This design was run with modified .lib files in place of the original ASAP7 PDK's. Gate delays, capacitances and power were changed (see the excerpt below), so these are not the results of the original ASAP7. The PDK's .lef, .gds and wire RC files are unchanged.

===== config.mk =====
export PLATFORM = asap7
export DESIGN_NAME = wb_stage
export DESIGN_NICKNAME = d
export VERILOG_FILES = /design/src/rtl/mips_defs.sv /design/src/rtl/wb_stage_load_fmt.sv /design/src/rtl/wb_stage.sv
export SDC_FILE = /design/constraint.sdc
export NUM_CORES = 1
export LEC_CHECK = 0
export ABC_AREA = 0
export BUFFER_PORTS_ARGS = -buffer_cell BUFx2_ASAP7_75t_R
export CORE_AREA = 1 1 22.8 23
export CORNER = WC
export DETAILED_ROUTE_END_ITERATION = 8
export DIE_AREA = 0 0 23.8 24
export GPL_TIMING_DRIVEN = 1
export PLACE_DENSITY = 0.58
export SLEW_MARGIN = 10
export SYNTH_ARGS = -nofsm -noshare
export SYNTH_HDL_FRONTEND = slang
export SYNTH_SLANG_ARGS = --single-unit
export WC_NLDM_LIB_FILES = /design/modified/asap7sc7p5t_AO_RVT_SS_nldm_211120.lib /design/modified/asap7sc7p5t_INVBUF_RVT_SS_nldm_220122.lib /design/modified/asap7sc7p5t_OA_RVT_SS_nldm_211120.lib /design/modified/asap7sc7p5t_SIMPLE_RVT_SS_nldm_211120.lib /design/modified/asap7sc7p5t_SEQ_RVT_SS_nldm_220123.lib

===== constraint.sdc =====
# times in ps, capacitances in fF
create_clock -name clk -period 1410 [get_ports clk]
set_clock_uncertainty 5 [all_clocks]
set_input_delay 211.5 -clock clk [delete_from_list [all_inputs] [get_ports clk]]
set_output_delay 211.5 -clock clk [all_outputs]
set_load 5 [all_outputs]

===== src/rtl/mips_defs.sv =====
// Shared MIPS pipeline definitions: load opcodes and the bit layout of the
// wreg / rhilo / whilo control fields carried down the pipe.
package mips_defs;

  localparam logic [5:0] OP_LB  = 6'b100000;
  localparam logic [5:0] OP_LH  = 6'b100001;
  localparam logic [5:0] OP_LWL = 6'b100010;
  localparam logic [5:0] OP_LW  = 6'b100011;
  localparam logic [5:0] OP_LBU = 6'b100100;
  localparam logic [5:0] OP_LHU = 6'b100101;
  localparam logic [5:0] OP_LWR = 6'b100110;

  localparam int WREG_NGPR = 5;  // wreg[5]: target is not a GPR
  localparam int RHILO_HI  = 1;  // MFHI
  localparam int RHILO_LO  = 0;  // MFLO
  localparam int WHILO_HI  = 1;
  localparam int WHILO_LO  = 0;

endpackage


===== src/rtl/wb_stage_load_fmt.sv =====
// Load data formatter: extracts and extends byte/half loads and merges the
// unaligned LWL/LWR word with the current rt value. Purely combinational.
module load_fmt
  import mips_defs::*;
(
  input  logic [5:0]  op,
  input  logic [1:0]  off,
  input  logic [31:0] rdata,
  input  logic [31:0] rt_data,
  output logic [31:0] data,
  output logic [3:0]  strb
);

  logic [7:0]  byte_sel;
  logic [15:0] half_sel;
  logic [4:0]  lwl_sh;
  logic [4:0]  lwr_sh;
  logic [31:0] lwl_data;
  logic [31:0] lwr_data;

  // Little-endian: byte k lives at bits [8k+7:8k]; 3-k is simply ~k.
  assign lwl_sh   = {~off, 3'b000};
  assign lwr_sh   = {off, 3'b000};
  assign byte_sel = 8'(rdata >> lwr_sh);
  assign half_sel = off[1] ? rdata[31:16] : rdata[15:0];
  assign lwl_data = (rdata << lwl_sh) | (rt_data & ~(32'hFFFF_FFFF << lwl_sh));
  assign lwr_data = (rdata >> lwr_sh) | (rt_data & ~(32'hFFFF_FFFF >> lwr_sh));

  always_comb begin
    // NOTE: every output gets a default first so no path through the case
    // leaves it unassigned, which would otherwise infer a latch.
    data = rdata;
    strb = 4'b1111;
    case (op)
      OP_LB:  data = {{24{byte_sel[7]}}, byte_sel};
      OP_LBU: data = {24'h0, byte_sel};
      OP_LH:  data = {{16{half_sel[15]}}, half_sel};
      OP_LHU: data = {16'h0, half_sel};
      OP_LWL: begin
        data = lwl_data;
        strb = 4'b1111 << ~off;
      end
      OP_LWR: begin
        data = lwr_data;
        strb = 4'b1111 >> off;
      end
      default: data = rdata;
    endcase
  end

endmodule


===== src/rtl/wb_stage.sv =====
// MIPS writeback stage: selects GPR write data, formats loads, owns the
// architectural HI/LO registers and counts retired instructions.
module wb_stage
  import mips_defs::*;
#(
  parameter int          CNT_W    = 32,
  parameter logic [31:0] HILO_RST = 32'h0
) (
  input  logic             clk,
  input  logic             resetn,
  input  logic [31:0]      wb_pc,
  input  logic [31:0]      wb_inst,
  input  logic [31:0]      wb_res,
  input  logic [31:0]      wb_hi,
  input  logic [31:0]      wb_lo,
  input  logic [31:0]      wb_rdata,
  input  logic [31:0]      wb_rt_data,
  input  logic             wb_load,
  input  logic             wb_al,
  input  logic             wb_regwen,
  input  logic [5:0]       wb_wreg,
  input  logic [1:0]       wb_rhilo,
  input  logic [1:0]       wb_whilo,
  output logic             rf_wen,
  output logic [4:0]       rf_waddr,
  output logic [31:0]      rf_wdata,
  output logic             fwd_valid,
  output logic [31:0]      fwd_data,
  output logic [31:0]      hi_q,
  output logic [31:0]      lo_q,
  output logic [31:0]      debug_wb_pc,
  output logic [3:0]       debug_wb_rf_wen,
  output logic [4:0]       debug_wb_rf_wnum,
  output logic [31:0]      debug_wb_rf_wdata,
  output logic [CNT_W-1:0] retired
);

  logic [31:0] load_data;
  logic [3:0]  load_strb;

  load_fmt u_load_fmt (
    .op      (wb_inst[31:26]),
    .off     (wb_res[1:0]),
    .rdata   (wb_rdata),
    .rt_data (wb_rt_data),
    .data    (load_data),
    .strb    (load_strb)
  );

  assign rf_wen   = wb_regwen & ~wb_wreg[WREG_NGPR] & (wb_wreg[4:0] != 5'd0);
  assign rf_waddr = wb_wreg[4:0];

  always_comb begin
    rf_wdata = wb_res;
    if (wb_rhilo[RHILO_HI])      rf_wdata = hi_q;
    else if (wb_rhilo[RHILO_LO]) rf_wdata = lo_q;
    else if (wb_al)              rf_wdata = wb_pc + 32'd8;
    else if (wb_load)            rf_wdata = load_data;
  end

  always_comb begin
    debug_wb_rf_wen = 4'b1111;
    if (!rf_wen)      debug_wb_rf_wen = 4'b0000;
    else if (wb_load) debug_wb_rf_wen = load_strb;
  end

  assign fwd_valid         = rf_wen;
  assign fwd_data          = rf_wdata;
  assign debug_wb_pc       = wb_pc;
  assign debug_wb_rf_wnum  = rf_waddr;
  assign debug_wb_rf_wdata = rf_wdata;

  // A same-cycle MFHI/MFLO sees the value before this edge's write.
  always_ff @(posedge clk) begin
    // NOTE: sequential state uses non-blocking assignments; reset is sampled
    // on the clock edge, so it has no place in the sensitivity list.
    if (!resetn) begin
      hi_q <= HILO_RST;
      lo_q <= HILO_RST;
    end else begin
      if (wb_whilo[WHILO_HI]) hi_q <= wb_hi;
      if (wb_whilo[WHILO_LO]) lo_q <= wb_lo;
    end
  end

  always_ff @(posedge clk) begin
    if (!resetn)              retired <= '0;
    else if (wb_pc != 32'd0)  retired <= retired + CNT_W'(1);
  end

endmodule


===== asap7_excerpts/config.mk =====
# From asap7/config.mk (excerpt)
# The design's config.mk overrides what is set with ?=.
export DONT_USE_CELLS          = *x1p*_ASAP7* *xp*_ASAP7*
export DONT_USE_CELLS          += SDF* ICG*
export PLACE_DENSITY ?= 0.60
export MIN_ROUTING_LAYER       ?= M2
export MIN_CLK_ROUTING_LAYER   ?= M4
export MAX_ROUTING_LAYER       ?= M7

===== asap7_excerpts/tech.lef =====
# From asap7/lef/asap7_tech_1x_201209.lef (excerpt)
LAYER M2
  TYPE ROUTING ;
  DIRECTION HORIZONTAL ;
  WIDTH 0.018 ;
  PITCH 0.045 0.036 ;
END M2
LAYER M3
  TYPE ROUTING ;
  DIRECTION VERTICAL ;
  PITCH 0.036 ;
  WIDTH 0.018 ;
END M3
LAYER M4
  TYPE ROUTING ;
  DIRECTION HORIZONTAL ;
  PITCH 0.048 ;
  WIDTH 0.024 ;
END M4
LAYER M5
  TYPE ROUTING ;
  DIRECTION VERTICAL ;
  PITCH 0.048 ;
  WIDTH 0.024 ;
END M5
LAYER M6
  TYPE ROUTING ;
  DIRECTION HORIZONTAL ;
  PITCH 0.064 ;
  WIDTH 0.032 ;
END M6
LAYER M7
  TYPE ROUTING ;
  DIRECTION VERTICAL ;
  PITCH 0.064 ;
  WIDTH 0.032 ;
  TYPE ROUTING ;
  DIRECTION VERTICAL ;
END M7
# From asap7/lef/asap7sc7p5t_28_R_1x_220121a.lef (excerpt)
SITE asap7sc7p5t
  CLASS CORE ;
  SIZE 0.054 BY 0.270 ;
END asap7sc7p5t

===== asap7_excerpts/setRC.tcl =====
# From asap7/setRC.tcl (excerpt)
# Resistance in kohm and capacitance in fF, per um of wire. Final timing uses extracted values instead.
set_layer_rc -layer M2 -resistance 4.62311E-02 -capacitance 1.84542E-01
set_layer_rc -layer M3 -resistance 3.63251E-02 -capacitance 1.53955E-01
set_layer_rc -layer M4 -resistance 2.03083E-02 -capacitance 1.89434E-01
set_layer_rc -layer M5 -resistance 1.93005E-02 -capacitance 1.71593E-01
set_layer_rc -layer M6 -resistance 1.18619E-02 -capacitance 1.76146E-01
set_layer_rc -layer M7 -resistance 1.25311E-02 -capacitance 1.47030E-01
set_wire_rc -signal -resistance 3.23151E-02 -capacitance 1.73323E-01
set_wire_rc -clock -resistance 5.13971E-02 -capacitance 1.44549E-01

===== asap7_excerpts/modified/cells.lib =====
/* modified .lib: these are not the original PDK's values */
/* An excerpt, not the whole library; the values are the modified ones that the flow read. It holds,
   for a selection of cell families, the type with the most total area after synthesis of run 1.
   Some cells of the worst setup path after synthesis of run 1 are included. Some of that path's
   arcs have their delay table, with only the index points near the path's slews and loads. Where
   several tables fit an arc's edges, the slowest sets its delay; tables that set no delay on this
   path are left out. The other tables are samples, cut to their first index points. All files have
   the units and conditions of the first. Everything else is left out. */
/* /design/modified/asap7sc7p5t_AO_RVT_SS_nldm_211120.lib (modified) */
library (asap7sc7p5t_AO_RVT_SS_nldm_211120) {
  delay_model : table_lookup;
  capacitive_load_unit (1,ff);
  leakage_power_unit : "1pW";
  time_unit : "1ps";
  voltage_unit : "1V";
  nom_voltage : 0.63;
  lu_table_template (delay_template_7x7_x1) {
    variable_1 : input_net_transition;
    variable_2 : total_output_net_capacitance;
  }
  cell (AO21x1_ASAP7_75t_R) {
    area : 0.08748;
    leakage_power () {
      value : 654.184;
    }
    pin (Y) {
      direction : output;
      function : "(A1 * A2) + (B)";
    }
    pin (A1) {
      direction : input;
      capacitance : 0.4682;
      rise_capacitance : 0.4682;
      fall_capacitance : 0.461425;
    }
    pin (A2) {
      direction : input;
      capacitance : 0.480709;
      rise_capacitance : 0.480493;
      fall_capacitance : 0.480709;
    }
    pin (B) {
      direction : input;
      capacitance : 0.481518;
      rise_capacitance : 0.47806;
      fall_capacitance : 0.481518;
    }
  }
  cell (AO32x1_ASAP7_75t_R) {
    area : 0.11664;
    pin (Y) {
      direction : output;
      function : "(A1 * A2 * A3) + (B1 * B2)";
      timing () {
        related_pin : "A3";
        timing_sense : positive_unate;
        timing_type : combinational;
        when : "(A1 * A2 * B1 * !B2)";
        cell_fall (delay_template_7x7_x1) {
          index_1 ("20, 40");
          index_2 ("0.72, 1.44, 2.88");
          values ( \
            "64.9627, 72.0531, 83.8222", \
            "71.6954, 78.7943, 90.5438" \
          );
        }
      }
    }
    pin (A1) {
      direction : input;
      capacitance : 0.42495;
      rise_capacitance : 0.422336;
      fall_capacitance : 0.42495;
    }
    pin (A2) {
      direction : input;
      capacitance : 0.348397;
      rise_capacitance : 0.348397;
      fall_capacitance : 0.345957;
    }
    pin (A3) {
      direction : input;
      capacitance : 0.39235;
      rise_capacitance : 0.39235;
      fall_capacitance : 0.388874;
    }
    pin (B1) {
      direction : input;
      capacitance : 0.378007;
      rise_capacitance : 0.378007;
      fall_capacitance : 0.377793;
    }
    pin (B2) {
      direction : input;
      capacitance : 0.339516;
      rise_capacitance : 0.339516;
      fall_capacitance : 0.335703;
    }
  }
}
/* /design/modified/asap7sc7p5t_INVBUF_RVT_SS_nldm_220122.lib (modified) */
library (asap7sc7p5t_INVBUF_RVT_SS_nldm_211120) {
  lu_table_template (delay_template_7x7_x1) {
    variable_1 : input_net_transition;
    variable_2 : total_output_net_capacitance;
  }
  power_lut_template (power_template_7x7_x1) {
    variable_1 : input_transition_time;
    variable_2 : total_output_net_capacitance;
  }
  cell (BUFx2_ASAP7_75t_R) {
    area : 0.0729;
    leakage_power () {
      value : 1093.82;
    }
    pin (Y) {
      direction : output;
      function : "A";
      internal_power () {
        related_pin : "A";
        rise_power (power_template_7x7_x1) {
          index_1 ("5, 10, 20");
          index_2 ("1.44, 2.88, 5.76");
          values ( \
            "0.154735, 0.161783, 0.167299", \
            "0.152596, 0.159408, 0.164982", \
            "0.14789, 0.153662, 0.159547" \
          );
        }
      }
    }
    pin (A) {
      direction : input;
      capacitance : 0.58754;
      rise_capacitance : 0.58754;
      fall_capacitance : 0.587395;
    }
  }
  cell (BUFx6f_ASAP7_75t_R) {
    area : 0.1458;
    pin (Y) {
      direction : output;
      function : "A";
      timing () {
        related_pin : "A";
        timing_sense : positive_unate;
        timing_type : combinational;
        cell_rise (delay_template_7x7_x1) {
          index_1 ("10, 20, 40, 80, 160");
          index_2 ("2.88, 5.76");
          values ( \
            "37.4671, 43.9005", \
            "43.5708, 49.8437", \
            "54.5744, 60.8074", \
            "70.0785, 76.6363", \
            "91.9365, 99.0283" \
          );
        }
      }
    }
    pin (A) {
      direction : input;
      capacitance : 1.29832;
      rise_capacitance : 1.29832;
      fall_capacitance : 1.2969;
    }
  }
  cell (INVx1_ASAP7_75t_R) {
    area : 0.04374;
    leakage_power () {
      value : 268.72;
    }
    pin (Y) {
      direction : output;
      function : "!A";
      timing () {
        related_pin : "A";
        timing_sense : negative_unate;
        timing_type : combinational;
        cell_rise (delay_template_7x7_x1) {
          index_1 ("5, 10, 20");
          index_2 ("0.72, 1.44, 2.88");
          values ( \
            "14.4072, 21.2038, 34.6241", \
            "16.973, 23.8164, 37.2521", \
            "22.0545, 29.0418, 42.5076" \
          );
        }
      }
    }
    pin (A) {
      direction : input;
      capacitance : 0.636643;
      rise_capacitance : 0.636643;
      fall_capacitance : 0.635923;
    }
  }
}
/* /design/modified/asap7sc7p5t_OA_RVT_SS_nldm_211120.lib (modified) */
library (asap7sc7p5t_OA_RVT_SS_nldm_211120) {
  lu_table_template (delay_template_7x7_x1) {
    variable_1 : input_net_transition;
    variable_2 : total_output_net_capacitance;
  }
  power_lut_template (power_template_7x7_x1) {
    variable_1 : input_transition_time;
    variable_2 : total_output_net_capacitance;
  }
  cell (OA211x2_ASAP7_75t_R) {
    area : 0.11664;
    leakage_power () {
      value : 1055.02;
    }
    pin (Y) {
      direction : output;
      function : "(A1 * B * C) + (A2 * B * C)";
      timing () {
        related_pin : "A1";
        timing_sense : positive_unate;
        timing_type : combinational;
        cell_rise (delay_template_7x7_x1) {
          index_1 ("5, 10, 20");
          index_2 ("1.44, 2.88, 5.76");
          values ( \
            "54.4808, 63.8761, 79.6031", \
            "56.4788, 65.8511, 81.597", \
            "60.7431, 70.1427, 85.8612" \
          );
        }
      }
      internal_power () {
        related_pin : "C";
        when : "(!A1 * A2 * B)";
        rise_power (power_template_7x7_x1) {
          index_1 ("5, 10, 20");
          index_2 ("1.44, 2.88, 5.76");
          values ( \
            "0.116805, 0.119866, 0.124218", \
            "0.116256, 0.119326, 0.123719", \
            "0.115289, 0.118603, 0.122934" \
          );
        }
      }
    }
    pin (A1) {
      direction : input;
      capacitance : 0.393691;
      rise_capacitance : 0.391547;
      fall_capacitance : 0.393691;
    }
    pin (A2) {
      direction : input;
      capacitance : 0.418821;
      rise_capacitance : 0.418821;
      fall_capacitance : 0.418429;
    }
    pin (B) {
      direction : input;
      capacitance : 0.3175;
      rise_capacitance : 0.3175;
      fall_capacitance : 0.313143;
    }
    pin (C) {
      direction : input;
      capacitance : 0.326386;
      rise_capacitance : 0.326386;
      fall_capacitance : 0.320394;
    }
  }
}
/* /design/modified/asap7sc7p5t_SIMPLE_RVT_SS_nldm_211120.lib (modified) */
library (asap7sc7p5t_SIMPLE_RVT_SS_nldm_211120) {
  lu_table_template (delay_template_7x7_x1) {
    variable_1 : input_net_transition;
    variable_2 : total_output_net_capacitance;
  }
  cell (AND2x2_ASAP7_75t_R) {
    area : 0.08748;
    leakage_power () {
      value : 1648.68;
    }
    pin (Y) {
      direction : output;
      function : "(A * B)";
    }
    pin (A) {
      direction : input;
      capacitance : 0.416171;
      rise_capacitance : 0.416171;
      fall_capacitance : 0.406553;
    }
    pin (B) {
      direction : input;
      capacitance : 0.456061;
      rise_capacitance : 0.455596;
      fall_capacitance : 0.456061;
    }
  }
  cell (AND4x2_ASAP7_75t_R) {
    area : 0.11664;
    pin (Y) {
      direction : output;
      function : "(A * B * C * D)";
      timing () {
        related_pin : "D";
        timing_sense : positive_unate;
        timing_type : combinational;
        cell_rise (delay_template_7x7_x1) {
          index_1 ("5, 10, 20");
          index_2 ("1.44, 2.88");
          values ( \
            "69.3994, 79.2657", \
            "71.0054, 80.8518", \
            "73.5713, 83.4054" \
          );
        }
      }
    }
    pin (A) {
      direction : input;
      capacitance : 0.513284;
      rise_capacitance : 0.512903;
      fall_capacitance : 0.513284;
    }
    pin (B) {
      direction : input;
      capacitance : 0.474435;
      rise_capacitance : 0.474435;
      fall_capacitance : 0.465566;
    }
    pin (C) {
      direction : input;
      capacitance : 0.47106;
      rise_capacitance : 0.47106;
      fall_capacitance : 0.461348;
    }
    pin (D) {
      direction : input;
      capacitance : 0.487496;
      rise_capacitance : 0.487496;
      fall_capacitance : 0.47668;
    }
  }
  cell (NAND2x1_ASAP7_75t_R) {
    area : 0.08748;
    leakage_power () {
      value : 560.945;
    }
    pin (Y) {
      direction : output;
      function : "(!A) + (!B)";
      timing () {
        related_pin : "A";
        timing_sense : negative_unate;
        timing_type : combinational;
        cell_rise (delay_template_7x7_x1) {
          index_1 ("5, 10");
          index_2 ("0.72, 1.44, 2.88");
          values ( \
            "14.9452, 19.6842, 28.9624", \
            "16.5869, 21.3665, 30.6832" \
          );
        }
      }
    }
    pin (A) {
      direction : input;
      capacitance : 0.776915;
      rise_capacitance : 0.776915;
      fall_capacitance : 0.749633;
    }
    pin (B) {
      direction : input;
      capacitance : 0.776533;
      rise_capacitance : 0.776456;
      fall_capacitance : 0.776533;
    }
  }
  cell (NOR2x1_ASAP7_75t_R) {
    area : 0.08748;
    leakage_power () {
      value : 743.892;
    }
    pin (Y) {
      direction : output;
      function : "(!A * !B)";
      timing () {
        related_pin : "A";
        timing_sense : negative_unate;
        timing_type : combinational;
        cell_rise (delay_template_7x7_x1) {
          index_1 ("5, 10");
          index_2 ("0.72, 1.44, 2.88");
          values ( \
            "19.3831, 25.8468, 38.633", \
            "21.6518, 28.1633, 41.0021" \
          );
        }
      }
    }
    pin (A) {
      direction : input;
      capacitance : 0.883793;
      rise_capacitance : 0.858306;
      fall_capacitance : 0.883793;
    }
    pin (B) {
      direction : input;
      capacitance : 0.898315;
      rise_capacitance : 0.898315;
      fall_capacitance : 0.896695;
    }
  }
  cell (OR3x1_ASAP7_75t_R) {
    area : 0.08748;
    leakage_power () {
      value : 781.131;
    }
    pin (Y) {
      direction : output;
      function : "(A) + (B) + (C)";
      timing () {
        related_pin : "A";
        timing_sense : positive_unate;
        timing_type : combinational;
        cell_rise (delay_template_7x7_x1) {
          index_1 ("5, 10");
          index_2 ("0.72, 1.44, 2.88");
          values ( \
            "19.6358, 24.6103, 34.1424", \
            "21.4159, 26.4148, 35.9918" \
          );
        }
      }
    }
    pin (A) {
      direction : input;
      capacitance : 0.576638;
      rise_capacitance : 0.576638;
      fall_capacitance : 0.575861;
    }
    pin (B) {
      direction : input;
      capacitance : 0.536448;
      rise_capacitance : 0.529524;
      fall_capacitance : 0.536448;
    }
    pin (C) {
      direction : input;
      capacitance : 0.536995;
      rise_capacitance : 0.527614;
      fall_capacitance : 0.536995;
    }
  }
  cell (XNOR2x2_ASAP7_75t_R) {
    area : 0.16038;
    leakage_power () {
      value : 2295.97;
    }
    pin (Y) {
      direction : output;
      function : "(A * B) + (!A * !B)";
    }
    pin (A) {
      direction : input;
      capacitance : 1.00143;
      rise_capacitance : 1.00053;
      fall_capacitance : 1.00143;
    }
    pin (B) {
      direction : input;
      capacitance : 0.953258;
      rise_capacitance : 0.953258;
      fall_capacitance : 0.858749;
    }
  }
  cell (XOR2x1_ASAP7_75t_R) {
    area : 0.17496;
    pin (Y) {
      direction : output;
      function : "(A * !B) + (!A * B)";
      timing () {
        related_pin : "B";
        timing_sense : negative_unate;
        timing_type : combinational;
        when : "A";
        cell_fall (delay_template_7x7_x1) {
          index_1 ("20, 40, 80");
          index_2 ("0.72, 1.44");
          values ( \
            "26.971, 32.7258", \
            "35.419, 42.6552", \
            "46.7211, 57.0833" \
          );
        }
      }
    }
    pin (A) {
      direction : input;
      capacitance : 1.56241;
      rise_capacitance : 1.56241;
      fall_capacitance : 1.54431;
    }
    pin (B) {
      direction : input;
      capacitance : 1.57095;
      rise_capacitance : 1.57095;
      fall_capacitance : 1.51945;
    }
  }
}
/* /design/modified/asap7sc7p5t_SEQ_RVT_SS_nldm_220123.lib (modified) */
library (asap7sc7p5t_SEQ_RVT_SS_nldm_220123) {
  lu_table_template (delay_template_7x7) {
    variable_1 : input_net_transition;
    variable_2 : total_output_net_capacitance;
  }
  power_lut_template (passive_power_template_7x1) {
    variable_1 : input_transition_time;
  }
  cell (DFFHQNx1_ASAP7_75t_R) {
    area : 0.2916;
    leakage_power () {
      value : 2518.59;
    }
    pin (QN) {
      direction : output;
      function : "IQN";
      timing () {
        related_pin : "CLK";
        timing_sense : non_unate;
        timing_type : rising_edge;
        cell_rise (delay_template_7x7) {
          index_1 ("5, 10");
          index_2 ("0.72, 1.44, 2.88");
          values ( \
            "81.2943, 90.3109, 105.075", \
            "83.4266, 92.4371, 107.208" \
          );
        }
      }
    }
    pin (CLK) {
      direction : input;
      capacitance : 0.500235;
      rise_capacitance : 0.500155;
      fall_capacitance : 0.500235;
      internal_power () {
        when : "(!D * !QN)";
        fall_power (passive_power_template_7x1) {
          index_1 ("5, 10, 20");
          values ( \
            "0.509971, 0.507595, 0.502965" \
          );
        }
      }
    }
    pin (D) {
      direction : input;
      capacitance : 0.587693;
      rise_capacitance : 0.587693;
      fall_capacitance : 0.580896;
    }
    ff (IQN,IQNN) {
      clocked_on : "CLK";
      next_state : "!D";
    }
  }
}

# results with the modified .lib
* Word-level counts from Yosys, hierarchy flattened
Cells that the tools add are included.
** Storage, ports and cells
- Register bits :: 96
- Bits of input ports :: 239
- Word-level logic and storage cells :: 38
** Operators by class
- Add/sub/neg operators :: 2
- Equality and inequality tests :: 6
- Shift operators :: 6
- Multiplexer cells :: 9
- Bitwise logic cells :: 10
- Reductions and logical operators :: 2
** Operators with widths (number)
- $pmux W32 S6 :: 1
- $mux W32 :: 4
- $and A32 B32 Y32 :: 2
- $not A32 Y32 :: 2
- $or A32 B32 Y32 :: 2
- $eq A6 B6 Y1 const B :: 6
- $add A32 B1 Y32 const B :: 1
- $add A32 B4 Y32 const B :: 1
- $reduce_bool A32 Y1 :: 1
- $shl A32 B5 Y32 :: 1
- $shl A32 B5 Y32 const A :: 1
- $shr A32 B5 Y32 :: 1
- $shr A32 B5 Y32 const A :: 1
- $mux W16 :: 1
- $mux W4 :: 2
- $pmux W4 S2 :: 1
- $reduce_bool A5 Y1 :: 1
- $shl A4 B2 Y4 const A :: 1
- $shr A4 B2 Y4 const A :: 1
- $and A1 B1 Y1 :: 2
- $not A2 Y2 :: 1
- $not A1 Y1 :: 1

* Longest topological paths before layout
Gate-level depths: netlist of run 1.
- Word-level depth :: 10
- Depth in mapped cells :: 10
- Depth with buffers taken out :: 6

* Cells and area by module
Synthesis of run 1 repeated with hierarchy kept, for this count alone.
** Second synthesis, totals
- Cells, all modules :: 1379
- Area total of the unflattened synthesis :: 143.248 um^2
** By module, submodules not included
- wb_stage :: times used 1, cells an instance 1034, area an instance 108.811 um^2, sequential area each 27.994 um^2
- load_fmt :: times used 1, cells an instance 345, area an instance 34.438 um^2, sequential area each 0.000 um^2

* Worst setup path before layout of run 1
OpenSTA, ideal clock, no wires.
- Kind :: input-to-output
- From :: in wb_pc[6]
- To :: out fwd_data[28]
- Arrival time :: 894.8 ps
- Required time :: 1193.5 ps
- Setup slack :: 298.7 ps
- Cell stages on the path :: 10
- Buffers on the path :: 4
- Path through :: AND4x2 -> BUFx6f -> AND4x2 -> BUFx6f -> AND4x2 -> XOR2x1 -> AO32x1 -> AO221x1 -> BUFx2 -> BUFx2
** Between the ends
- Cells in the longest elaborated chain, start to end :: 4
** Ends and longest elaborated chain
- start: declaration :: line wb_stage.sv:11 : input logic [31:0] wb_pc,
- $add A32 B4 Y32 :: line wb_stage.sv:57 : else if (wb_al) rf_wdata = wb_pc + 32'd8;
- $mux W32 :: line wb_stage.sv:57
- $mux W32 :: line wb_stage.sv:56 : else if (wb_rhilo[RHILO_LO]) rf_wdata = lo_q;
- $mux W32 :: line wb_stage.sv:55 : if (wb_rhilo[RHILO_HI]) rf_wdata = hi_q;
- end: declaration :: line wb_stage.sv:28 : output logic [31:0] fwd_data,
No other way between the ends.

* Final worst setup path of run 1
- From :: in wb_res[1]
- To :: out rf_wdata[25]
** Between the ends
- Cells in the longest elaborated chain, start to end :: 10
** Ends and longest elaborated chain
- start: declaration :: line wb_stage.sv:13 : input logic [31:0] wb_res,
- $not A2 Y2 :: line wb_stage_load_fmt.sv:22 : assign lwl_sh = {~off, 3'b000};
- $shl A32 B5 Y32 :: line wb_stage_load_fmt.sv:26 : assign lwl_data = (rdata << lwl_sh) | (rt_data & ~(32'hFFFF_FFFF << lwl_sh));
- $not A32 Y32 :: line wb_stage_load_fmt.sv:26
- $and A32 B32 Y32 :: line wb_stage_load_fmt.sv:26
- $or A32 B32 Y32 :: line wb_stage_load_fmt.sv:26
- $pmux W32 S6 (*) :: line wb_stage_load_fmt.sv:34 : case (op)
- $mux W32 (*) :: line wb_stage.sv:58 : else if (wb_load) rf_wdata = load_data;
- $mux W32 (*) :: line wb_stage.sv:57
- $mux W32 (*) :: line wb_stage.sv:56
- $mux W32 (*) :: line wb_stage.sv:55
- end: declaration :: line wb_stage.sv:26 : output logic [31:0] rf_wdata,
Every way passes the cells marked *; elsewhere a longest branch is shown, timed or not.

* Use of the excerpt's cells after synthesis of run 1
** Instances and area
- DFFHQNx1 :: number 96, area of all instances 27.994 um^2
- BUFx2 :: number 264, area of all instances 19.246 um^2
- OA211x2 :: number 99, area of all instances 11.547 um^2
- NAND2x1 :: number 119, area of all instances 10.410 um^2
- INVx1 :: number 206, area of all instances 9.010 um^2
- AO21x1 :: number 78, area of all instances 6.823 um^2
- AND2x2 :: number 56, area of all instances 4.899 um^2
- OR3x1 :: number 36, area of all instances 3.149 um^2
- XNOR2x2 :: number 17, area of all instances 2.726 um^2
- AO32x1 :: number 18, area of all instances 2.100 um^2
- NOR2x1 :: number 21, area of all instances 1.837 um^2
- AND4x2 :: number 10, area of all instances 1.166 um^2
- XOR2x1 :: number 2, area of all instances 0.350 um^2
- BUFx6f :: number 2, area of all instances 0.292 um^2
- types not in the excerpt (24) :: number 335, area of all instances 39.687 um^2
- total :: number 1359, area of all instances 141.236 um^2

* Worst setup path after synthesis of run 1, arc by arc
OpenSTA, ideal clock, no wires.
** Start of the path
- Kind :: input-to-output
- Arrival at the input port :: 211.5 ps
** Arc by arc
- AND4x2 :: arc D->Y, transitions rise->rise, input slew 0.0 ps, output load 1.30 fF, arc delay 66.8 ps, output arrival 278.3 ps
- BUFx6f :: arc A->Y, transitions rise->rise, input slew 33.6 ps, output load 4.55 fF, arc delay 54.7 ps, output arrival 333.0 ps
- AND4x2 :: arc C->Y, transitions rise->rise, input slew 29.5 ps, output load 2.73 fF, arc delay 84.2 ps, output arrival 417.3 ps
- BUFx6f :: arc A->Y, transitions rise->rise, input slew 47.5 ps, output load 5.54 fF, arc delay 63.3 ps, output arrival 480.6 ps
- AND4x2 :: arc C->Y, transitions rise->rise, input slew 34.1 ps, output load 1.57 fF, arc delay 77.5 ps, output arrival 558.1 ps
- XOR2x1 :: arc B->Y, transitions rise->fall, input slew 37.1 ps, output load 0.39 fF, arc delay 31.0 ps, output arrival 589.1 ps
- AO32x1 :: arc A3->Y, transitions fall->fall, input slew 32.7 ps, output load 0.41 fF, arc delay 66.2 ps, output arrival 655.2 ps
- AO221x1 :: arc C->Y, transitions fall->fall, input slew 21.5 ps, output load 0.59 fF, arc delay 63.3 ps, output arrival 718.6 ps
- BUFx2 :: arc A->Y, transitions fall->fall, input slew 25.5 ps, output load 6.17 fF, arc delay 81.0 ps, output arrival 799.5 ps
- BUFx2 :: arc A->Y, transitions fall->fall, input slew 62.7 ps, output load 5.00 fF, arc delay 95.3 ps, output arrival 894.8 ps
** At the end point
- Arrival time :: 894.8 ps
- Required time :: 1193.5 ps
- Setup slack :: 298.7 ps

# results with the modified .lib
==> results.txt, run 1 <==
asr flop ratio synth -> 0%
DRC violations left -> 0
Post-CTS Setup Inserts -> 0
setup tns final -> 0 ps
Synthesis Warnings -> 1
vias per cell -> 7.69
Power Density -> 1380 mW/mm2
TritonCTS clock tree -> built
vias after detailed routing -> 13400
CP Max Fanout -> 68
CP cell instances -> BUFx4 > BUFx6f > NOR2x1 > AND3x1 > NOR2x1 > OA222x2 > NAND2x1 > AO32x1 > BUFx2
Starting Density -> 29.7%
Netlist cell types -> 38
Final period util -> 86.1%
adder-cell share of the synthesized area -> 0%
die area -> 571 um2
Clk pin slew, worst setup/hold paths -> 53 ps
post-synthesis compound-gate area fraction -> 31.0%
nets -> 1815
pins over their slew limit -> 0
count of cells resized by post-cts repair -> 0
slowest CP cell -> NOR2x1
core area -> 476 um2
diode count -> 0
fill count -> 2438
clk sink count -> 96
row cnt -> 81
io pins -> 479
Syn Nets -> 1598
number of synthesized register bits -> 96
post-synthesis cell area -> 141 um2
CTS Buf Count -> 9
Final Total Pwr -> 0.229 mW
Max VDD drop -> 834 uV
worst skew pair latency -> 154 ps
most frequent cells in the layout -> 456 x BUFx2, 201 x INVx1, 119 x NAND2x1, 99 x OA211x2, 96 x DFFHQNx1
slowest cell delay on critical path -> 131 ps
commonest non-fill, non-tap cell in the layout -> BUFx2
pin count of the biggest net entering global routing -> 77
GPL Wtd Cong -> 0.594
Max-slew headroom -> 20.9%
drt wl/cell -> 3.06 um
setup violators final -> 0
status -> complete, no violations
Non-Filler Instances -> 1743
static leakage -> 1130 nW
largest family of logic cells by synthesized area -> compound AO/OA/AOI/OAI gates
die width -> 23.8 um
post-DP HPWL -> 4320 um
vias in the first global route -> 12100
xor/xnor share of the synthesized area -> 4.00%
root buffer cell -> BUFx8
critical path endpoint category -> output port
crit path time final -> 1214 ps
Crit path required time -> 1194 ps
Seq/Total Area, Yosys -> 19.8%
Cells after Synth -> 1359
simple-gate area share of the yosys netlist -> 24.9%
WP buf/inv -> 3
DRT Pass-1 Iters -> 4
maximum buffer depth of the clock tree -> 2
overall global routing resource usage -> 10.8%
startpoint types -> input port
syn_area_per_cell -> 0.104 um2
Layout area overhead -> 16.9%
Slew @ Worst Pin -> 253 ps
1st-iter DRT viols -> 338
maximum clock rate -> 824 MHz
Synth Flop Type -> DFFHQNx1
first-pass GRT wire length -> 7500 um
Critical Path Most Common Cell -> NOR2x1
Final ANT Viol Nets -> 0
GRT overflow -> 0
Final Hold Viols -> 0
Max Cap Viol -> 0
hold crit path type -> reg -> reg
layout cell share with drive strength beyond 1 -> 51.7%
IO buf count -> 452
RSZ-0062 raised after global routing -> no
routed wire length -> 5340 um
kind of critical path -> in -> out
Worst Path Arrival -> 998 ps
Die Y -> 24 um
placed insts -> 1719
# H-tree levels -> 3
cts hold-fix bufs -> 0
cell family with most CP delay -> simple AND/OR/NAND/NOR gates
==> flip-flops by register name (all words and copies together), names as in the netlist <==
register  cells
lo_q         32
retired      32
hi_q         32
==> cells by family after synthesis <==
logic type      count (synthesis)
buf+inv                       473
simple gates                  383
compound gates                372
flops                          96
xor+xnor                       35
==> area by class of cell <==
cell class	instances	area, um2	share of cell area, %
multi-input combinational	790	84.6	51.2
timing repair buffer	473	35.4	21.5
sequential	96	28.0	16.9
inverter	206	9.10	5.51
tap	162	4.72	2.86
clock buffer	13	2.51	1.52
clock inverter	3	0.787	0.477
==> synthesized netlist by cell type (16+ instances only) <==
master,number,area (um2)
BUFx2,264,19.2
INVx1,206,9.01
NAND2x1,119,10.4
OA211x2,99,11.5
DFFHQNx1,96,28.0
AO21x1,78,6.82
OA21x2,65,6.63
AND2x2,56,4.90
AND3x1,47,4.11
OR3x1,36,3.15
OR2x2,30,2.62
OR4x1,24,2.45
AO221x1,23,3.35
OAI21x1,23,2.68
NOR2x1,21,1.84
AOI21x1,20,2.33
AND4x1,18,1.84
AO32x1,18,2.10
XNOR2x2,17,2.73
XOR2x2,16,2.57
==> report_power, final <==
group / leakage [nW] / switching, mW / internal [mW] / total (mW)
logic: 887 / 0.0540 / 0.0383 / 0.0932
clock network: 31.1 / 0.0273 / 0.0322 / 0.0595
registers: 211 / 0.00124 / 0.0746 / 0.0760
total: 1130 / 0.0826 / 0.145 / 0.229
==> metrics by stage <==
| stage | hold slack [ps] | utilization, % | instance area (um2) | setup slack (ps) |
|---|---|---|---|---|
| after floorplan | 101 | - | 141 | 299 |
| after global placement | 110 | 33.8 | 161 | 218 |
| after detailed placement | 109 | 33.8 | 161 | 211 |
| after CTS | 109 | 34.4 | 164 | 212 |
| after global routing | 112 | 34.7 | 165 | 180 |
| final | 108 | 34.7 | 165 | 196 |
==> path summary, 6_finish.rpt <==
| path | from | end | slack [ps] | cells past startpoint |
|---|---|---|---|---|
| setup / recovery | wb_res[1] | rf_wdata[25] | 196 | 9 |
| hold / removal | retired[27] | retired[27] | 108 | 1 |
| setup reg to reg | retired[9] | retired[22] | 777 | 6 |
| hold reg to reg | retired[27] | retired[27] | 108 | 1 |
==> per-layer routing <==
metal,routed length (um),part of all wire (%),global-route usage (%)
M3,2460,46,21.2
M7,0,0,0
M2,1920,36,23.5
M5,283,5.3,3.63
M6,0,0,0
M4,674,13,4.41
Power figures use the tool's default switching activity.
==> run 2, diff against run 1 <==
==> constraint.sdc (replaced) <==
# times in ps, capacitances in fF
create_clock -name clk -period 1410 [get_ports clk]
set_clock_uncertainty 5 [all_clocks]
set_input_delay 211.5 -clock clk [delete_from_list [all_inputs] [get_ports clk]]
set_output_delay 211.5 -clock clk [all_outputs]
set_load 2 [all_outputs]
# results with the modified .lib
==> run 2 against run 1 <==
  * Global-route usage is essentially flat
  * Wire length increased by 0.41%
  * Utilization decreased by 0.24 points
  * Clock power fell by 7.1%
  * Combinational power fell by 16%
  * Final area is 0.69% lower
==> results.txt, run 2 (same netlist as run 1, synthesis figures left out) <==
setup tns final -> 0 ps (unchanged)
DRT Pass-1 Iters -> 4 (unchanged)
Layout area overhead -> 16.1% (was 16.9%)
first-pass GRT wire length -> 7440 um (was 7500 um)
overall global routing resource usage -> 10.8% (about the same)
nets -> 1811 (was 1815)
drt wl/cell -> 3.08 um (was 3.06 um)
pins over their slew limit -> 0 (unchanged)
finished layout cell area -> 164 um2 (was 165 um2)
Post-CTS Setup Inserts -> 0 (unchanged)
root buffer cell -> BUFx8 (unchanged)
row cnt -> 81 (unchanged)
maximum buffer depth of the clock tree -> 2 (unchanged)
Post-DP Area -> 161 um2 (about the same)
Final period util -> 86.4% (was 86.1%)
Slew @ Worst Pin -> 265 ps (was 253 ps)
count of cells resized by post-cts repair -> 0 (unchanged)
Non-Filler Instances -> 1739 (was 1743)
setup violators final -> 0 (unchanged)
Largest regs -> hi_q: 32 flops, lo_q: 32 flops, retired: 32 flops (unchanged)
static leakage -> 1110 nW (was 1130 nW)
Starting Density -> 29.7% (unchanged)
pin count of the biggest net entering global routing -> 77 (unchanged)
1st-iter DRT viols -> 325 (was 338)
GPL Wtd Cong -> 0.597 (was 0.594)
Final Total Pwr -> 0.210 mW (was 0.229 mW)
Clk pin slew, worst setup/hold paths -> 52 ps (was 53 ps)
TritonCTS clock tree -> built (unchanged)
Worst Path Arrival -> 1002 ps (was 998 ps)
DRC violations left -> 0 (unchanged)
vias in the first global route -> 12000 (was 12100)
Max Cap Viol -> 0 (unchanged)
core area -> 476 um2 (unchanged)
Die Y -> 24 um (unchanged)
Crit path required time -> 1194 ps (about the same)
critical path endpoint category -> output port (unchanged)
crit path time final -> 1218 ps (was 1214 ps)
vias after detailed routing -> 13300 (was 13400)
Storage cell area -> 28.0 um2 (unchanged)
Final ANT Viol Nets -> 0 (unchanged)
maximum clock rate -> 821 MHz (was 824 MHz)
IO buf count -> 452 (unchanged)
hold crit path type -> reg -> reg (unchanged)
routed wire length -> 5360 um (was 5340 um)
fill count -> 2422 (was 2438)
worst skew pair latency -> 154 ps (about the same)
kind of critical path -> in -> out (unchanged)
layout cell share with drive strength beyond 1 -> 51.6% (was 51.7%)
cts hold-fix bufs -> 0 (unchanged)
Power Density -> 1280 mW/mm2 (was 1380 mW/mm2)
CP Max Fanout -> 76 (was 68)
CTS Buf Count -> 9 (unchanged)
Final Hold Viols -> 0 (unchanged)
startpoint types -> input port (unchanged)
Max-slew headroom -> 17.1% (was 20.9%)
GRT overflow -> 0 (unchanged)
placed insts -> 1721 (was 1719)
Setup WS pre-CTS -> 227 ps (was 211 ps)
Hold WS -> 110 ps (was 108 ps)
vias per cell -> 7.63 (was 7.69)
post-DP HPWL -> 4330 um (was 4320 um)
commonest non-fill, non-tap cell in the layout -> BUFx2 (unchanged)
io pins -> 479 (unchanged)
Finished Core Util -> 34.5% (was 34.7%)
# H-tree levels -> 3 (unchanged)
die area -> 571 um2 (unchanged)
setup ws final -> 192 ps (was 196 ps)
status -> complete, no violations (unchanged)
diode count -> 0 (unchanged)
die width -> 23.8 um (unchanged)
most frequent cells in the layout -> 459 x BUFx2, 201 x INVx1, 119 x NAND2x1, 99 x OA211x2, 96 x DFFHQNx1 (was 456 x BUFx2, 201 x INVx1, 119 x NAND2x1, 99 x OA211x2, 96 x DFFHQNx1)
multi-input logic area -> 84.6 um2 (unchanged)
RSZ-0062 raised after global routing -> no (unchanged)
clk sink count -> 96 (unchanged)
Max VDD drop -> 758 uV (was 834 uV)
## run 2: cell count changes in the layout (fill, tap and decap cells not counted), moves of 2 or more
cell / previous run / this run
BUFx10: 3 / 0
BUFx2: 456 / 459
BUFx4f: 0 / 2
BUFx6f: 9 / 1
## run 2: path summary, 6_finish.rpt
path / end / slack (ps) / from / cells after the start
setup / recovery: rf_wdata[26] / 192 / wb_res[0] / 9
hold reg to reg: retired[27] / 110 / retired[27] / 1
setup reg to reg: retired[22] / 774 / retired[9] / 6
hold / removal: retired[27] / 110 / retired[27] / 1
## run 2: power by group
group | leakage [nW] | internal, mW | switching [mW]
logic | 876 | 0.0376 | 0.0402
registers | 211 | 0.0746 | 0.00122
clock network | 27.3 | 0.0278 | 0.0275
## run 2: area by class of cell
cell class                      instances  share of cell area, %
Multi-Input combinational cell        790                   51.6
Timing Repair Buffer                  469                   21.1
Sequential cell                        96                   17.1
Inverter                              206                   5.55
Tap cell                              162                   2.88
Clock buffer                           12                   1.32
Clock inverter                          4                  0.524
## run 2: worst max-delay path, stage by stage
cell	delay (ps)
BUFx4	53
BUFx6f	125
NOR2x1	126
AND3x1	71
NOR2x1	74
OA222x2	136
AOI21x1	34
OA31x2	75
BUFx2	71
## run 2: metal layers
layer | share of wire [%] | global-route usage (%) | up-vias | routed length, um
M1 | - | - | 4911 | -
M2 | 37 | 23.5 | 7050 | 1980
M3 | 45 | 21.0 | 1066 | 2430
M4 | 12 | 4.82 | 243 | 665
M5 | 5.2 | 3.41 | 0 | 281
M6 | 0 | 0 | 0 | 0
M7 | 0 | 0 | - | 0
==> run 3, diff against run 2 <==
--- a/config.mk
+++ b/config.mk
@@ -7,12 +7,12 @@
 export LEC_CHECK = 0
 export ABC_AREA = 0
 export BUFFER_PORTS_ARGS = -buffer_cell BUFx2_ASAP7_75t_R
-export CORE_AREA = 1 1 22.8 23
+export CORE_AREA = 1 1 18.5 18.7
 export CORNER = WC
 export DETAILED_ROUTE_END_ITERATION = 8
-export DIE_AREA = 0 0 23.8 24
+export DIE_AREA = 0 0 19.5 19.7
 export GPL_TIMING_DRIVEN = 1
-export PLACE_DENSITY = 0.58
+export PLACE_DENSITY = 0.81
 export SLEW_MARGIN = 10
 export SYNTH_ARGS = -nofsm -noshare
 export SYNTH_HDL_FRONTEND = slang
# results with the modified .lib
==> run 3 against run 2 <==
  * Sequential power increased by 0.5%
  * First-iteration DRC count increased by 18%
  * Non-clock buffer count decreased by 1
  * Sequential share of layout area increased by 0.17 points
  * Critical path depth unchanged
  * Register-to-register slack improved by 9 ps
  * Final cell count decreased by 1.9%
  * Largest power group unchanged
==> results.txt, run 3 (same netlist as run 1, synthesis figures left out) <==
maximum buffer depth of the clock tree -> 2 (unchanged)
layout cell share with drive strength beyond 1 -> 51.5% (was 51.6%)
setup ws final -> 202 ps (was 192 ps)
setup violators final -> 0 (unchanged)
fill count -> 1725 (was 2422)
pin count of the biggest net entering global routing -> 77 (unchanged)
M2 Routed Length -> 1600 um (was 1980 um)
Starting Density -> 46.1% (was 29.7%)
Clock power frac -> 21.6% (was 26.3%)
die width -> 19.5 um (was 23.8 um)
Clk pin slew, worst setup/hold paths -> 92 ps (was 52 ps)
startpoint types -> input port (unchanged)
critical path endpoint category -> output port (unchanged)
drt wl/cell -> 2.80 um (was 3.08 um)
Final Hold Viols -> 0 (unchanged)
multi-input logic area -> 84.6 um2 (unchanged)
slowest CP cell -> OA222x2 (unchanged)
# H-tree levels -> 3 (unchanged)
Worst Path Arrival -> 991 ps (was 1002 ps)
TritonCTS clock tree -> built (unchanged)
row cnt -> 65 (was 81)
sequential power share -> 38.8% (was 36.2%)
Post-DP Area -> 160 um2 (was 161 um2)
pins over their slew limit -> 0 (unchanged)
Layout area overhead -> 15.0% (was 16.1%)
Post-CTS Setup Inserts -> 0 (unchanged)
Power Density -> 1210 mW/mm2 (was 1280 mW/mm2)
Max-slew headroom -> 16.5% (was 17.1%)
post-DP HPWL -> 3860 um (was 4330 um)
core area -> 306 um2 (was 476 um2)
first-pass GRT wire length -> 6870 um (was 7440 um)
overall global routing resource usage -> 14.4% (was 10.8%)
NetSw -> 0.0679 mW (was 0.0689 mW)
RSZ-0062 raised after global routing -> no (unchanged)
routed wire length -> 4770 um (was 5360 um)
status -> complete, no violations (unchanged)
crit path time final -> 1208 ps (was 1218 ps)
Die Y -> 19.7 um (was 24 um)
GPL Wtd Cong -> 0.621 (was 0.597)
Critical Path Most Common Cell -> NOR2x1 (unchanged)
M3 WL post-DR -> 2210 um (was 2430 um)
root buffer cell -> BUFx4 (was BUFx8)
Max VDD drop -> 612 uV (was 758 uV)
vias in the first global route -> 12100 (was 12000)
switching portion of total power -> 34.5% (was 32.8%)
static leakage -> 1110 nW (about the same)
Final ANT Viol Nets -> 0 (unchanged)
Comb power frac -> 39.6% (was 37.5%)
cts hold-fix bufs -> 0 (unchanged)
kind of critical path -> in -> out (unchanged)
count of cells resized by post-cts repair -> 0 (unchanged)
nets -> 1810 (was 1811)
hold crit path type -> reg -> reg (unchanged)
DRT Pass-1 Iters -> 4 (unchanged)
Setup WS pre-CTS -> 227 ps (about the same)
finished layout cell area -> 162 um2 (was 164 um2)
Non-Filler Instances -> 1706 (was 1739)
Finished Core Util -> 53.1% (was 34.5%)
IO buf count -> 452 (unchanged)
DR WL M4 -> 685 um (was 665 um)
io pins -> 479 (unchanged)
Largest regs -> hi_q: 32 flops, lo_q: 32 flops, retired: 32 flops (unchanged)
die area -> 384 um2 (was 571 um2)
most frequent cells in the layout -> 452 x BUFx2, 201 x INVx1, 119 x NAND2x1, 99 x OA211x2, 96 x DFFHQNx1 (was 459 x BUFx2, 201 x INVx1, 119 x NAND2x1, 99 x OA211x2, 96 x DFFHQNx1)
DRC violations left -> 0 (unchanged)
commonest non-fill, non-tap cell in the layout -> BUFx2 (unchanged)
CTS Buf Count -> 9 (unchanged)
Final period util -> 85.7% (was 86.4%)
worst skew pair latency -> 187 ps (was 154 ps)
maximum clock rate -> 828 MHz (was 821 MHz)
CP Max Fanout -> 76 (unchanged)
GRT overflow -> 0 (unchanged)
vias after detailed routing -> 13500 (was 13300)
Slew @ Worst Pin -> 267 ps (was 265 ps)
Crit path required time -> 1194 ps (about the same)
placed insts -> 1686 (was 1721)
clk sink count -> 96 (unchanged)
internal power -> 0.128 mW (was 0.140 mW)
vias per cell -> 7.89 (was 7.63)
1st-iter DRT viols -> 383 (was 325)
CP cell instances -> BUFx4 > BUFx6f > NOR2x1 > AND3x1 > NOR2x1 > OA222x2 > NAND2x1 > AO32x1 > BUFx2 (was BUFx4 > BUFx6f > NOR2x1 > AND3x1 > NOR2x1 > OA222x2 > AOI21x1 > OA31x2 > BUFx2)
diode count -> 0 (unchanged)
Max Cap Viol -> 0 (unchanged)
setup tns final -> 0 ps (unchanged)
Storage cell area -> 28.0 um2 (unchanged)
slowest cell delay on critical path -> 130 ps (was 136 ps)
==> run 3: changes by cell type in the layout (fill, tap and decap cells not counted) <==
cell,previous run,this run
BUFx2,459,452
BUFx4,5,14
BUFx12f,2,0
BUFx5,1,0
BUFx3,2,6
CKINVDCx8,0,1
BUFx8,9,1
CKINVDCx6p67,0,1
BUFx4f,2,0
BUFx6f,1,5
INVx6,1,3
CKINVDCx5p33,2,0
==> run 3: layer usage <==
metal  track usage (%)  up-vias
M7                   0        -
M4                5.86      250
M3                28.9     1262
M6                   0        0
M5                4.62        2
M1                   -     4908
M2                30.8     7035
==> run 3: per-stage QoR <==
stage               hold WS [ps]  power (mW)
floorplan                    101       0.135
global placement             108       0.156
detailed placement           108       0.156
CTS                          107       0.197
global route                 109       0.203
finish                       109       0.197
==> run 3: final cells by class <==
cell class	instances	area share (%)
clock inverters	6	0.691
clock buffers	10	0.673
flip-flops and latches	96	17.2
multi-input cells	790	52.1
repair buffers	468	21.4
inverters	206	5.60
well taps	130	2.33
==> run 3: worst paths after layout <==
kind | from | end | slack (ps) | cells past startpoint
worst max-delay path | wb_res[0] | rf_wdata[31] | 202 | 9
worst min register to register | retired[27] | retired[27] | 109 | 1
worst min-delay path | retired[27] | retired[27] | 109 | 1
worst max register to register | retired[9] | retired[22] | 783 | 6
==> run 3: power by group through the flow <==
stage	Clock, mW	Sequential [mW]	Combinational, mW
finish	0.0426	0.0764	0.0780
global route	0.0450	0.0766	0.0811
CTS	0.0430	0.0764	0.0776
detailed placement	0	0.0790	0.0774
global placement	0	0.0790	0.0768
floorplan	0	0.0788	0.0561
==> run 3: worst max-delay path: cells and delay by family <==
kind            cells  cell delay, ps
compound gates      2             209
buf+inv             3             253
simple gates        4             285
